`config.mk`:
```
export PLATFORM = ihp-sg13g2
export DESIGN_NAME = clk_ctrl_flat
export DESIGN_NICKNAME = d
export VERILOG_FILES = /design/src/rtl/clk_ctrl_pkg.sv /design/src/rtl/clk_ctrl_if.sv /design/src/rtl/ce_div.sv /design/src/rtl/clk_ctrl.sv /design/src/flat_wrapper.sv
export SDC_FILE = /design/constraint.sdc
export NUM_CORES = 1
export LEC_CHECK = 0
export ABC_AREA = 1
export BUFFER_PORTS_ARGS = -buffer_cell sg13g2_buf_2
export CAP_MARGIN = 10
export CORE_ASPECT_RATIO = 1.25
export CORE_MARGIN = 20
export CORE_UTILIZATION = 59
export CTS_BUF_LIST = sg13g2_buf_8
export CTS_CLUSTER_DIAMETER = 60
export CTS_CLUSTER_SIZE = 5
export DETAILED_ROUTE_END_ITERATION = 6
export GPL_TIMING_DRIVEN = 0
export PLACE_DENSITY = 0.82
export SLEW_MARGIN = 20
export SYNTH_ARGS = -nofsm -noshare
export SYNTH_HDL_FRONTEND = slang
export SYNTH_SLANG_ARGS = --single-unit
```
`constraint.sdc`:
```
create_clock -name CLK -period 2.4 [get_ports CLK]
set_input_delay 0.48 -clock CLK [delete_from_list [all_inputs] [get_ports CLK]]
set_output_delay 0.48 -clock CLK [all_outputs]
set_load 0.02 [all_outputs]
```
`src/rtl/clk_ctrl_pkg.sv`:
```
// Shared constants and elaboration-time legality checks for clk_ctrl.
package clk_ctrl_pkg;

  localparam logic [1:0] MODE_RUN  = 2'b00;
  localparam logic [1:0] MODE_STEP = 2'b01;
  localparam logic [1:0] MODE_HALT = 2'b10;

  // Reset pulse must last at least one tick and leave room for a low phase in a loop.
  function automatic bit res_cfg_ok(int unsigned period, int unsigned width);
    if (width < 1) return 1'b0;
    if (period > 0 && width >= period) return 1'b0;
    return 1'b1;
  endfunction

  // Largest tick_cnt value must be representable in loop_w bits.
  function automatic bit loop_fits(int unsigned loop_w, int unsigned period, int unsigned width);
    longint unsigned top_val;
    top_val = (period > 0) ? longint'(period) - 1 : longint'(width);
    if (loop_w >= 32) return 1'b1;
    return top_val < (64'd1 << loop_w);
  endfunction

endpackage

```
`src/rtl/clk_ctrl_if.sv`:
```
// Control/status bundle between a controller (master) and clk_ctrl (slave).
interface clk_ctrl_if #(
  parameter int unsigned DIV_W  = 32,
  parameter int unsigned LOOP_W = 8
);
  logic [DIV_W-1:0]  div_in;
  logic              div_load;
  logic [1:0]        mode;
  logic              step;
  logic              ce;
  logic              clk_slow;
  logic              res_out;
  logic [LOOP_W-1:0] tick_cnt;

  modport master (
    output div_in, div_load, mode, step,
    input  ce, clk_slow, res_out, tick_cnt
  );

  modport slave (
    input  div_in, div_load, mode, step,
    output ce, clk_slow, res_out, tick_cnt
  );
endinterface

```
`src/rtl/ce_div.sv`:
```
// Loadable divide counter; tc flags the terminal count while running.
module ce_div #(
  parameter int unsigned DIV_W       = 32,
  parameter int unsigned DIV_DEFAULT = 6000000
) (
  input  logic             CLK,
  input  logic             R,
  input  logic             run,
  input  logic [DIV_W-1:0] div_in,
  input  logic             div_load,
  output logic             tc
);

  localparam logic [DIV_W-1:0] DivRst = DIV_W'(DIV_DEFAULT);

  logic [DIV_W-1:0] div_reg;
  logic [DIV_W-1:0] cntr;

  // Equality compare only; any restart forces cntr to 0 so it never runs past div_reg.
  assign tc = run && (cntr == div_reg);

  // Counter and divide register; a load restarts counting from 0 with the new ratio.
  always_ff @(posedge CLK) begin
    if (R) begin
      div_reg <= DivRst;
      cntr    <= '0;
    end else if (div_load) begin
      div_reg <= div_in;
      cntr    <= '0;
    end else if (!run || tc) begin
      cntr <= '0;
    end else begin
      cntr <= cntr + DIV_W'(1);
    end
  end

endmodule

```
`src/rtl/clk_ctrl.sv`:
```
// Clock-enable generator with run/step/halt modes and a periodic CPU reset loop.
module clk_ctrl
  import clk_ctrl_pkg::*;
#(
  parameter int unsigned DIV_W       = 32,
  parameter int unsigned DIV_DEFAULT = 6000000,
  parameter int unsigned LOOP_W      = 8,
  parameter int unsigned RES_PERIOD  = 16,
  parameter int unsigned RES_WIDTH   = 1
) (
  input  logic      CLK,
  input  logic      R,
  clk_ctrl_if.slave bus
);

  if (!res_cfg_ok(RES_PERIOD, RES_WIDTH) || !loop_fits(LOOP_W, RES_PERIOD, RES_WIDTH))
  begin : g_cfg_err
    $error("clk_ctrl: illegal RES_PERIOD/RES_WIDTH/LOOP_W combination");
  end

  localparam logic [LOOP_W-1:0] TickLast = LOOP_W'(RES_PERIOD == 0 ? 0 : RES_PERIOD - 1);
  localparam logic [LOOP_W-1:0] TickSat  = LOOP_W'(RES_WIDTH);

  logic              run;
  logic              step_mode;
  logic              tc;
  logic              ce_d;
  logic              ce_q;
  logic              step_q;
  logic              clk_slow_q;
  logic              res_q;
  logic [LOOP_W-1:0] tick_d;
  logic [LOOP_W-1:0] tick_q;

  assign run       = (bus.mode == MODE_RUN);
  assign step_mode = (bus.mode == MODE_STEP);

  ce_div #(
    .DIV_W       (DIV_W),
    .DIV_DEFAULT (DIV_DEFAULT)
  ) u_ce_div (
    .CLK      (CLK),
    .R        (R),
    .run      (run),
    .div_in   (bus.div_in),
    .div_load (bus.div_load),
    .tc       (tc)
  );

  // Mode mux: divider strobe in run, step rising edge in step, nothing in halt.
  always_comb begin
    ce_d = 1'b0;
    if (run) begin
      ce_d = tc;
    end else if (step_mode) begin
      ce_d = bus.step & ~step_q;
    end
  end

  // Reset-loop position advances once per completed ce cycle.
  always_comb begin
    tick_d = tick_q;
    if (ce_q) begin
      if (RES_PERIOD == 0) begin
        if (tick_q < TickSat) tick_d = tick_q + LOOP_W'(1);
      end else begin
        tick_d = (tick_q == TickLast) ? '0 : tick_q + LOOP_W'(1);
      end
    end
  end

  // Output and loop registers; res_out tracks the new tick value in the same edge.
  always_ff @(posedge CLK) begin
    if (R) begin
      step_q     <= 1'b0;
      ce_q       <= 1'b0;
      clk_slow_q <= 1'b0;
      tick_q     <= '0;
      res_q      <= 1'b1;
    end else begin
      step_q     <= bus.step;
      ce_q       <= ce_d;
      clk_slow_q <= clk_slow_q ^ ce_d;
      tick_q     <= tick_d;
      res_q      <= (tick_d < TickSat);
    end
  end

  assign bus.ce       = ce_q;
  assign bus.clk_slow = clk_slow_q;
  assign bus.res_out  = res_q;
  assign bus.tick_cnt = tick_q;

endmodule

```
`src/flat_wrapper.sv`:
```
// flat-port wrapper written by rule: the top's interface ports become plain ports
module clk_ctrl_flat import clk_ctrl_pkg::*;
#(
  parameter int unsigned DIV_W       = 32,
  parameter int unsigned DIV_DEFAULT = 6000000,
  parameter int unsigned LOOP_W      = 8,
  parameter int unsigned RES_PERIOD  = 16,
  parameter int unsigned RES_WIDTH   = 1
)
  (CLK, R, bus_div_in, bus_div_load, bus_mode, bus_step, bus_ce, bus_clk_slow, bus_res_out, bus_tick_cnt);
  clk_ctrl_if #(.DIV_W(DIV_W), .LOOP_W(LOOP_W)) bus_i ();
  input  logic CLK;
  input  logic R;
  input wire logic [$bits(bus_i.div_in)-1:0] bus_div_in;
  input wire logic [$bits(bus_i.div_load)-1:0] bus_div_load;
  input wire logic [$bits(bus_i.mode)-1:0] bus_mode;
  input wire logic [$bits(bus_i.step)-1:0] bus_step;
  output wire logic [$bits(bus_i.ce)-1:0] bus_ce;
  output wire logic [$bits(bus_i.clk_slow)-1:0] bus_clk_slow;
  output wire logic [$bits(bus_i.res_out)-1:0] bus_res_out;
  output wire logic [$bits(bus_i.tick_cnt)-1:0] bus_tick_cnt;
  assign bus_i.div_in = bus_div_in;
  assign bus_i.div_load = bus_div_load;
  assign bus_i.mode = bus_mode;
  assign bus_i.step = bus_step;
  assign bus_ce = bus_i.ce;
  assign bus_clk_slow = bus_i.clk_slow;
  assign bus_res_out = bus_i.res_out;
  assign bus_tick_cnt = bus_i.tick_cnt;
  clk_ctrl #(.DIV_W(DIV_W), .DIV_DEFAULT(DIV_DEFAULT), .LOOP_W(LOOP_W), .RES_PERIOD(RES_PERIOD), .RES_WIDTH(RES_WIDTH)) u_core (.CLK(CLK), .R(R), .bus(bus_i));
endmodule
```
# Word level (Yosys, flattened, before mapping)

Cells that the tools add are included.

Bits in registers: 76
Input bits: 38

$add $sub $neg: 2
$lt $le $gt $ge: 1
Equal/unequal tests: 3
Mux-type cells: 4
Bitwise operators: 3
Reductions and logical operators: 5

Operators by type and width:

| kind                                                        | number |
|---|---|
| adder 32 x 1 -> 32 bit (second input constant)              | 1 |
| == test 32 bit                                              | 1 |
| 2-to-1 mux 8 bit                                            | 2 |
| adder 8 x 1 -> 8 bit (second input constant)                | 1 |
| == test 8 x 4 -> 1 bit (second input constant)              | 1 |
| less-than comparator 8 x 1 -> 1 bit (second input constant) | 1 |
| OR reduction 3 bit                                          | 1 |
| == test 2 x 1 -> 1 bit (second input constant)              | 1 |
| logical NOT 2 bit                                           | 1 |
| 2-to-1 mux 1 bit                                            | 2 |
| AND 1 bit                                                   | 1 |
| logical AND 1 bit                                           | 1 |
| logical NOT 1 bit                                           | 1 |
| logical OR 1 bit                                            | 1 |
| inverter 1 bit                                              | 1 |
| XOR 1 bit                                                   | 1 |

# Logic depth before layout (Yosys ltp)

Gate-level depths: netlist (run 1).

Depth in word-level cells: 5
Mapped depth: 14
Gate-level depth less buffers: 14

# Modules after synthesis

Synthesis (run 1) repeated with hierarchy kept, for this count alone.

Cell total of the unflattened synthesis: 444
Area, all modules: 6,770.9 um^2

Modules (own cells, without submodules):

| module   | times used | cells an instance | area an instance (um^2) |
|---|---|---|---|
| ce_div   | 1          | 379               | 5,733.1 |
| clk_ctrl | 1          | 65                | 1,037.8 |

# Worst setup path after synthesis (run 1)

OpenSTA, ideal clock, no wires.

Path kind: register to register
From: reg u_core.u_ce_div.cntr[2]
To: reg u_core.u_ce_div.cntr[30]
Library setup time: 123 ps
Arrival: 1,902 ps
Slack: 374 ps
Cell stages (with the launch flop): 13
Buffers on the path: 0
Period minus slack after synthesis: 2,026 ps
Cells stage by stage: dfrbpq_1 inv_8 nor3_2 nand4_1 nor3_2 nand4_1 nor3_2 nand4_1 nor3_2 nand4_1 nor3_2 nand3_1 a21oi_1

Longest elaborated chain between the ends: 4

Ends and longest elaborated chain:

| what                                                                           | RTL line     | text |
|---|---|---|
| from (decl)                                                                    | ce_div.sv:17 | `logic [DIV_W-1:0] cntr;` |
| from (signal assigned)                                                         | ce_div.sv:33 | `cntr <= cntr + DIV_W'(1);` |
| parallel branches: the longest is 4 deep, another holds adder 32 x 1 -> 32 bit | n/a          |  |

Several ways; the timed one is not identified.
A chain may end at the register's enable or synchronous reset.

# Worst setup path after layout (run 1)

From: reg u_core.u_ce_div.cntr[0]
To: reg u_core.u_ce_div.cntr[29]

The elaborated chain is that of the path after synthesis.

==> run summary, run 1 <==
IO Count = 49
Hold path depth = 2
Die W = 134.9 um
Status = complete, but fails checks
Worst Path Arrival = 2.50 ns
Sw Pwr = 0.0004236 W
Grt ovf = 0
Failing checks = max-fanout violations
Finish-stage setup viols = 0
Sw Ratio = 15.50%
# port buffers = 47
Worst Path Class, Setup = reg2reg
Pwr Total = 0.002732 W
Final period utilization = 99.53%
Slew @ Worst Pin = 0.3228 ns
Clock power share = 30.9%
Data required, critical path = 2.51 ns
Worst-path clk slew = 0.03 ns
Setup slack after layout = 0.01120 ns
Max Buffers Root-to-Sink = 2
Clock skew = 0.003862 ns
Crit. End Element = register
Synth Flop Type = dfrbpq_1
Synth Cell Area = 0.006635 sq mm
Die ar. = 0.02138 sq mm
Final Util = 79.19%
Pleak = 183.1 nW
Iter 0 DRT Violations = 220
Peak supply drop = 0.003352 V
Commonest cells post-synth = dfrbpq_1 (76), inv_1 (72), nor2_1 (61), o21ai_1 (35), a21oi_1 (34)
Final std cell area, no fill = 0.008491 sq mm
Num CTS Buffers = 17
Area of the core = 0.01072 sq mm
Final hold vios = 0
Largest net degree at the start of global routing = 17
DR WL Metal4 = 1299 um
DP Area = 0.007708 sq mm
FF-to-FF path depth = 14
Routed vias = 3438
Combinational power share = 4.8%
Setup slack, reg-to-reg = 0.01 ns
CTS tree = done
Crit path cell chain = nand2_2 > nor3_2 > nand4_1 > nor3_2 > nand4_1 > nor3_2 > nand4_1 > nor3_2 > nand4_1 > buf_4 > nor3_2 > nand3_1 > nand2_1 > nor2_2
Share of cells above drive strength 1 = 13.20%
Slowest Stage Delay on Critical Path = 0.23 ns
HPWL Detailed = 10710 um
Setup WS pre-CTS = -0.1873 ns
Critical-path top delay cell = nand4_1
Routed wire length = 14580 um
CP Launch Type = register
RSZ-0062 raised after global routing = yes
Synth top area share = 56.11%
Skew-Pair Late Insertion Delay = 0.23 ns
# diodes = 0
Seq/Total Area, Yosys = 56.11%
Synth Instances = 420
Metal2 WL = 7508 um
Seq pwr share = 64.3%
Pins over their fanout limit = 1
# DRC = 0
Max cap viols = 0
Max FO, Critical Path = 4
GRT Util Overall = 9.108%
Top cells by area, synth = dfrbpq_1 (56%), nor2_1 (6.7%), inv_1 (5.9%)
Routability congestion estimate = 0.5235
Cell variety after synth = 25
WL per Instance = 23.48 um
Final nets = 657
Synth Register Bits = 76
Area Overhead vs Synth = 27.97%
Antenna viol nets, final = 0
Worst Hold Class = reg2reg
Final Critical Period = 2.389 ns
Cell Rows = 30
Cts-stage hold buffer count = 0
Max frequency = 0.4186 GHz
Die height = 158.6 um
Well Taps = 0
Starting Density = 61.88%
Most area-hungry cell type in the Yosys netlist = dfrbpq_1
Routed wl Metal3 = 5768 um
Ys Warns = 1
Initial DRT Pass Iterations = 5
H-tree depth = 4
First-pass GRT wire length = 21300 um
Clock sink count = 76
Worst relative slew slack = 87.13%
Vias per std cell = 5.536
Initial antenna violation count = 0
Crit path top cell by count = nor3_2
P_int = 0.002308 W
Vias in the first global route = 3234
Final Max Slew Viols = 0
Pwr/cell area = 321.7 mW/mm^2
Cell with the most instances after synthesis = dfrbpq_1
Average size of a mapped cell = 15.80 sq um
Clk Tree Root Cell = buf_8
## final timing paths
path / startpoint / to
worst min register to register: u_core.u_ce_div.div_reg[19] / u_core.u_ce_div.div_reg[19]
worst max register to register: u_core.u_ce_div.cntr[0] / u_core.u_ce_div.cntr[29]
worst min-delay path: u_core.u_ce_div.div_reg[19] / u_core.u_ce_div.div_reg[19]
worst max-delay path: u_core.u_ce_div.cntr[0] / u_core.u_ce_div.cntr[29]
## through the flow
step / hold WS [ns] / setup TNS [ns] / instances
CTS: 0.3065 / 0 / 581
global placement: 0.2908 / -0.2617 / 542
finish: 0.3032 / 0 / 621
floorplan: 0.2787 / 0 / 495
detailed placement: 0.2986 / -0.8458 / 556
global route: 0.3192 / -1.356 / 621
## power groups by stage
stage | clock (W) | sequential [W] | combinational, W
after floorplan | 0 | 0.00177 | 0.0000705
after global placement | 0 | 0.00177 | 0.000114
after detailed placement | 0 | 0.00177 | 0.000125
after CTS | 0.000860 | 0.00176 | 0.000126
after global routing | 0.000904 | 0.00176 | 0.000145
final | 0.000845 | 0.00176 | 0.000130
## area by class of cell
class                           instances  area (sq um)
Clock buffer                           17         401.0
Timing Repair Buffer                  105         856.4
Clock inverter                          4         21.77
Sequential cell                        76          3729
Tie cell                               76         551.6
Fill cell                             466          2232
Multi-Input combinational cell        257          2426
Buffer                                 13         94.35
Inverter                               73         411.9
## cell families (layout without fill, tap and decap cells)
group,after synthesis,count (layout),share of synthesized area (%)
AOI/OAI and AO/OA,80,80,11.43
xor gates and xnor gates,21,21,4.594
buffers and inverters,86,212,7.602
DFF,76,76,56.11
other,1,76,0.1094
and+or+nand+nor,156,156,20.15
## layout by cell type, fill, tap and decap left out, types with 2 or more instances in the layout
master,Yosys,routed
tiehi,1,76
inv_1,72,75
dfrbpq_1,76,73
buf_1,13,69
nor2_1,61,59
buf_2,0,48
o21ai_1,35,35
a21oi_1,34,34
nor3_1,29,27
nand2_1,25,24
buf_8,0,17
xnor2_1,16,16
nand4_1,12,12
nand3_1,8,8
a22oi_1,7,7
nor3_2,5,7
xor2_1,5,5
nor4_1,5,5
and2_1,4,4
a221oi_1,3,3
nor2b_1,3,3
dfrbpq_2,0,3
nand2_2,1,2
nor2_2,0,2
## timing repair
action / 4_1_cts / 5_1_grt
pin swaps: 3 / 13
setup buffers: 4 / 40
endpoints found under the setup margin: 8 / 9
gates resized for setup: 1 / 9
hold endpoints to repair: 0 / 0
## layer usage
| layer | share of wire [%] | GRT usage (%) |
|---|---|---|
| Metal4 | 8.9 | 1.131 |
| Metal2 | 51 | 23.15 |
| Metal5 | 0.055 | 0 |
| Metal3 | 40 | 13.28 |
## worst max-delay path, delay by kind of cell, from the launching register on
| family | cells | cell delay [ns] |
|---|---|---|
| buffers and inverters | 1 | 0.12 |
| flip-flops | 1 | 0.20 |
| AND/OR/NAND/NOR | 13 | 1.94 |
Note: power is estimated with default switching activity, not from simulation.
==> run 2, diff against run 1 <==
ABC_AREA = 0   (was 1)
CORE_UTILIZATION = 65   (was 59)
PLACE_DENSITY = 0.88   (was 0.82)
SETUP_SLACK_MARGIN = 0.3   (was default)
clock period = 2.8 ns   (was 2.4 ns; I/O delays follow)
==> run summary, run 2 <==
Cell Rows = 31 (+3.3%)
H-tree depth = 4 (unchanged)
Synth top area share = 49.34% (-6.8 points)
Average size of a mapped cell = 18.23 sq um (+15%)
Clock sink count = 76 (unchanged)
Worst Hold Class = reg2reg
Worst setup path end = u_core.u_ce_div.cntr[27]
First-pass GRT wire length = 22820 um (+7.1%)
Layout fillers = 464 (-0.43%)
Area of the core = 0.01125 sq mm (+4.9%)
WL per Instance = 25.05 um (+6.7%)
GRT Util Overall = 9.588% (+0.48 points)
Well Taps = 0 (unchanged)
Starting Density = 67.08% (+5.2 points)
Final Critical Period = 1.840 ns (-0.5487 ns)
Pins over their fanout limit = 1 (unchanged)
Cell with the most instances after synthesis = dfrbpq_1
Crit. End Element = register
Setup TNS = 0 ns (unchanged)
Mux cell area share after synthesis = 2.404% (+2.4 points)
Clk Tree Root Cell = buf_8
# diodes = 0 (unchanged)
Synth Cell Area = 0.007546 sq mm (+14%)
Iter 0 DRT Violations = 153 (-30%)
Vias in the first global route = 3430 (+6.1%)
Peak supply drop = 0.002236 V (-33%)
Pleak = 190.8 nW (+4.2%)
IO Count = 49 (unchanged)
# DRC = 0 (unchanged)
Clock skew = 0.004387 ns (+0.0005245 ns)
Max Buffers Root-to-Sink = 2 (unchanged)
Cts-stage hold buffer count = 0 (unchanged)
Ys Warns = 1 (unchanged)
Largest family of logic cells by synthesized area = simple AND/OR/NAND/NOR gates
Final period utilization = 65.72% (-34 points)
Routed wire length = 14430 um (-1.1%)
HPWL Detailed = 11670 um (+9.0%)
CP Launch Type = register
Largest net degree at the start of global routing = 17 (unchanged)
DR WL Metal4 = 1131 um (-13%)
Num CTS Buffers = 17 (unchanged)
Finished Layout Cells = 576 (-7.2%)
Resize count post-CTS = 0 (-1)
Top cells by area, synth = dfrbpq_1 (49%), xnor2_1 (7.9%), xor2_1 (5.0%)
XOR/XNOR Fraction of Synth Area = 12.89% (+8.3 points)
Max FO, Critical Path = 8 (+4)
Compound-Gate Fraction of Synth Area = 3.654% (-7.8 points)
Data required, critical path = 2.89 ns (+0.38 ns)
Most frequent cells in the layout = dfrbpq_1 (76), tiehi (76), buf_2 (47)
Vias per std cell = 5.797 (+4.7%)
FF-to-FF path depth = 11 (-3)
Skew-Pair Late Insertion Delay = 0.22 ns (about the same)
Seq/Total Area, Yosys = 49.34% (-6.8 points)
Initial DRT Pass Iterations = 4 (-1)
Final hold vios = 0 (unchanged)
Worst-path clk slew = 0.03 ns (about the same)
Finish-stage setup viols = 0 (unchanged)
Area Overhead vs Synth = 20.27%
Commonest cells post-synth = dfrbpq_1 (76), xnor2_1 (41), nand2_1 (32), nand2b_1 (30), xor2_1 (26)
Most area-hungry cell type in the Yosys netlist = dfrbpq_1
Setup slack, reg-to-reg = 0.96 ns (+0.95 ns)
R2r endpoint = u_core.u_ce_div.cntr[27]
Worst Path Arrival = 1.93 ns (-0.57 ns)
Worst relative slew slack = 89.50% (+2.4 points)
FF/Latch Area = 0.003723 sq mm (-0.15%)
Worst Path Class, Setup = reg2reg
Die ar. = 0.02188 sq mm (+2.3%)
Placed Cells = 555 (-0.18%)
Final Max Slew Viols = 0 (unchanged)
Die W = 136.4 um (+1.1%)
Synth Flop Type = dfrbpq_1
Status = complete, but fails checks
Max frequency = 0.5434 GHz (+30%)
Synth Register Bits = 76 (unchanged)
CTS tree = done
Routed wl Metal3 = 5532 um (-4.1%)
RSZ-0062 raised after global routing = no
Initial antenna violation count = 0 (unchanged)
Routability congestion estimate = 0.4992 (-4.6%)
Cell variety after synth = 32 (+28%)
Multi-input logic area = 0.003353 sq mm (+38%)
Slew @ Worst Pin = 0.2633 ns (-0.05948 ns)
Uppermost layer routed = Metal5
Post-CTS setup buffer count = 0 (-4)
Die height = 160.5 um (+1.2%)
Metal2 WL = 7707 um (+2.7%)
Share of cells above drive strength 1 = 16.15% (+2.9 points)
Routed vias = 3339 (-2.9%)
Antenna viol nets, final = 0 (unchanged)
Pwr/cell area = 259.3 mW/mm^2 (-19%)
Worst reg2reg path startpoint = u_core.u_ce_div.cntr[0]
Worst setup path start = u_core.u_ce_div.cntr[0]
Synth Instances = 414 (-1.4%)
# port buffers = 46 (-2.1%)
Failing checks = max-fanout violations
Simple-gate share of the synthesized area = 25.49% (+5.3 points)
Max cap viols = 0 (unchanged)
Grt ovf = 0 (unchanged)
Final nets = 612 (-6.8%)
[run 2: cell count changes in the layout (fill, tap and decap cells not counted), moves of 13 or more]
cell	delta
inv_1	-66
nor2_1	-45
buf_1	-37
o21ai_1	-33
nand2b_1	+30
xnor2_1	+25
xor2_1	+21
nand4_1	+13
[run 2: final cells by class]
| type | count | area share, % |
|---|---|---|
| Timing Repair Buffer | 66 | 6.198 |
| Tie cell | 76 | 6.078 |
| Buffer | 28 | 4.798 |
| Multi-Input combinational cell | 304 | 36.95 |
| Clock inverter | 4 | 0.2399 |
| Inverter | 5 | 0.2999 |
| Clock buffer | 17 | 4.418 |
| Sequential cell | 76 | 41.02 |
[run 2: routing by layer]
layer,vias to the layer above,global-route usage [%]
Metal5,-,0
Metal4,9,0.6073
Metal3,136,13.27
Metal2,1473,25.78
Metal1,1721,-
[run 2: per-stage QoR]
step           worst slack [ns]  instance area (sq um)  hold slack (ns)  total power [W]  util [%]
4_1_cts                  0.9512                   9076           0.3127         0.002360     80.68
3_5_place_dp             0.8487                   8653           0.3036         0.001639     76.92
3_3_place_gp              1.230                   8508           0.3062         0.001629     75.63
2_1_floorplan             1.423                   8090           0.2930         0.001590         -
6_report                 0.9599                   9076           0.3157         0.002354     80.68
5_1_grt                  0.8323                   9076           0.3370         0.002423     80.68
[run 2: critical path, cell delays in order, from the launching register on]
cell	delay, ns
dfrbpq_1	0.18
buf_8	0.08
nand4_1	0.10
buf_4	0.12
nor4_2	0.20
buf_8	0.13
buf_1	0.22
buf_16	0.14
buf_1	0.16
nand3_1	0.14
xor2_1	0.13
nor3_2	0.09
[run 2: worst min path at each step]
stage	start	end	slack (ns)	cells after the start
2_1_floorplan	u_core.u_ce_div.div_reg[12]	u_core.u_ce_div.div_reg[12]	0.29	2
3_3_place_gp	u_core.u_ce_div.div_reg[0]	u_core.u_ce_div.div_reg[0]	0.31	2
3_5_place_dp	u_core.u_ce_div.div_reg[4]	u_core.u_ce_div.div_reg[4]	0.30	2
4_1_cts	u_core.u_ce_div.div_reg[4]	u_core.u_ce_div.div_reg[4]	0.31	2
5_1_grt	u_core.u_ce_div.div_reg[29]	u_core.u_ce_div.div_reg[29]	0.34	2
6_report	u_core.u_ce_div.div_reg[30]	u_core.u_ce_div.div_reg[30]	0.32	2
[run 2: cell families (layout without fill, tap and decap cells)]
logic type	count (synthesis)	in the layout
AO/OA/AOI/OAI	29	29
AND/OR/NAND/NOR	198	198
flip-flops	76	76
buffers and inverters	33	120
multiplexers	10	10
other	1	76
XOR/XNOR	67	67
[run 2: report_power, final]
group / switching, W / internal [W] / total (W)
registers: 0.0000139 / 0.00149 / 0.00150
logic: 0.0000698 / 0.0000579 / 0.000128
clock network: 0.000278 / 0.000445 / 0.000723
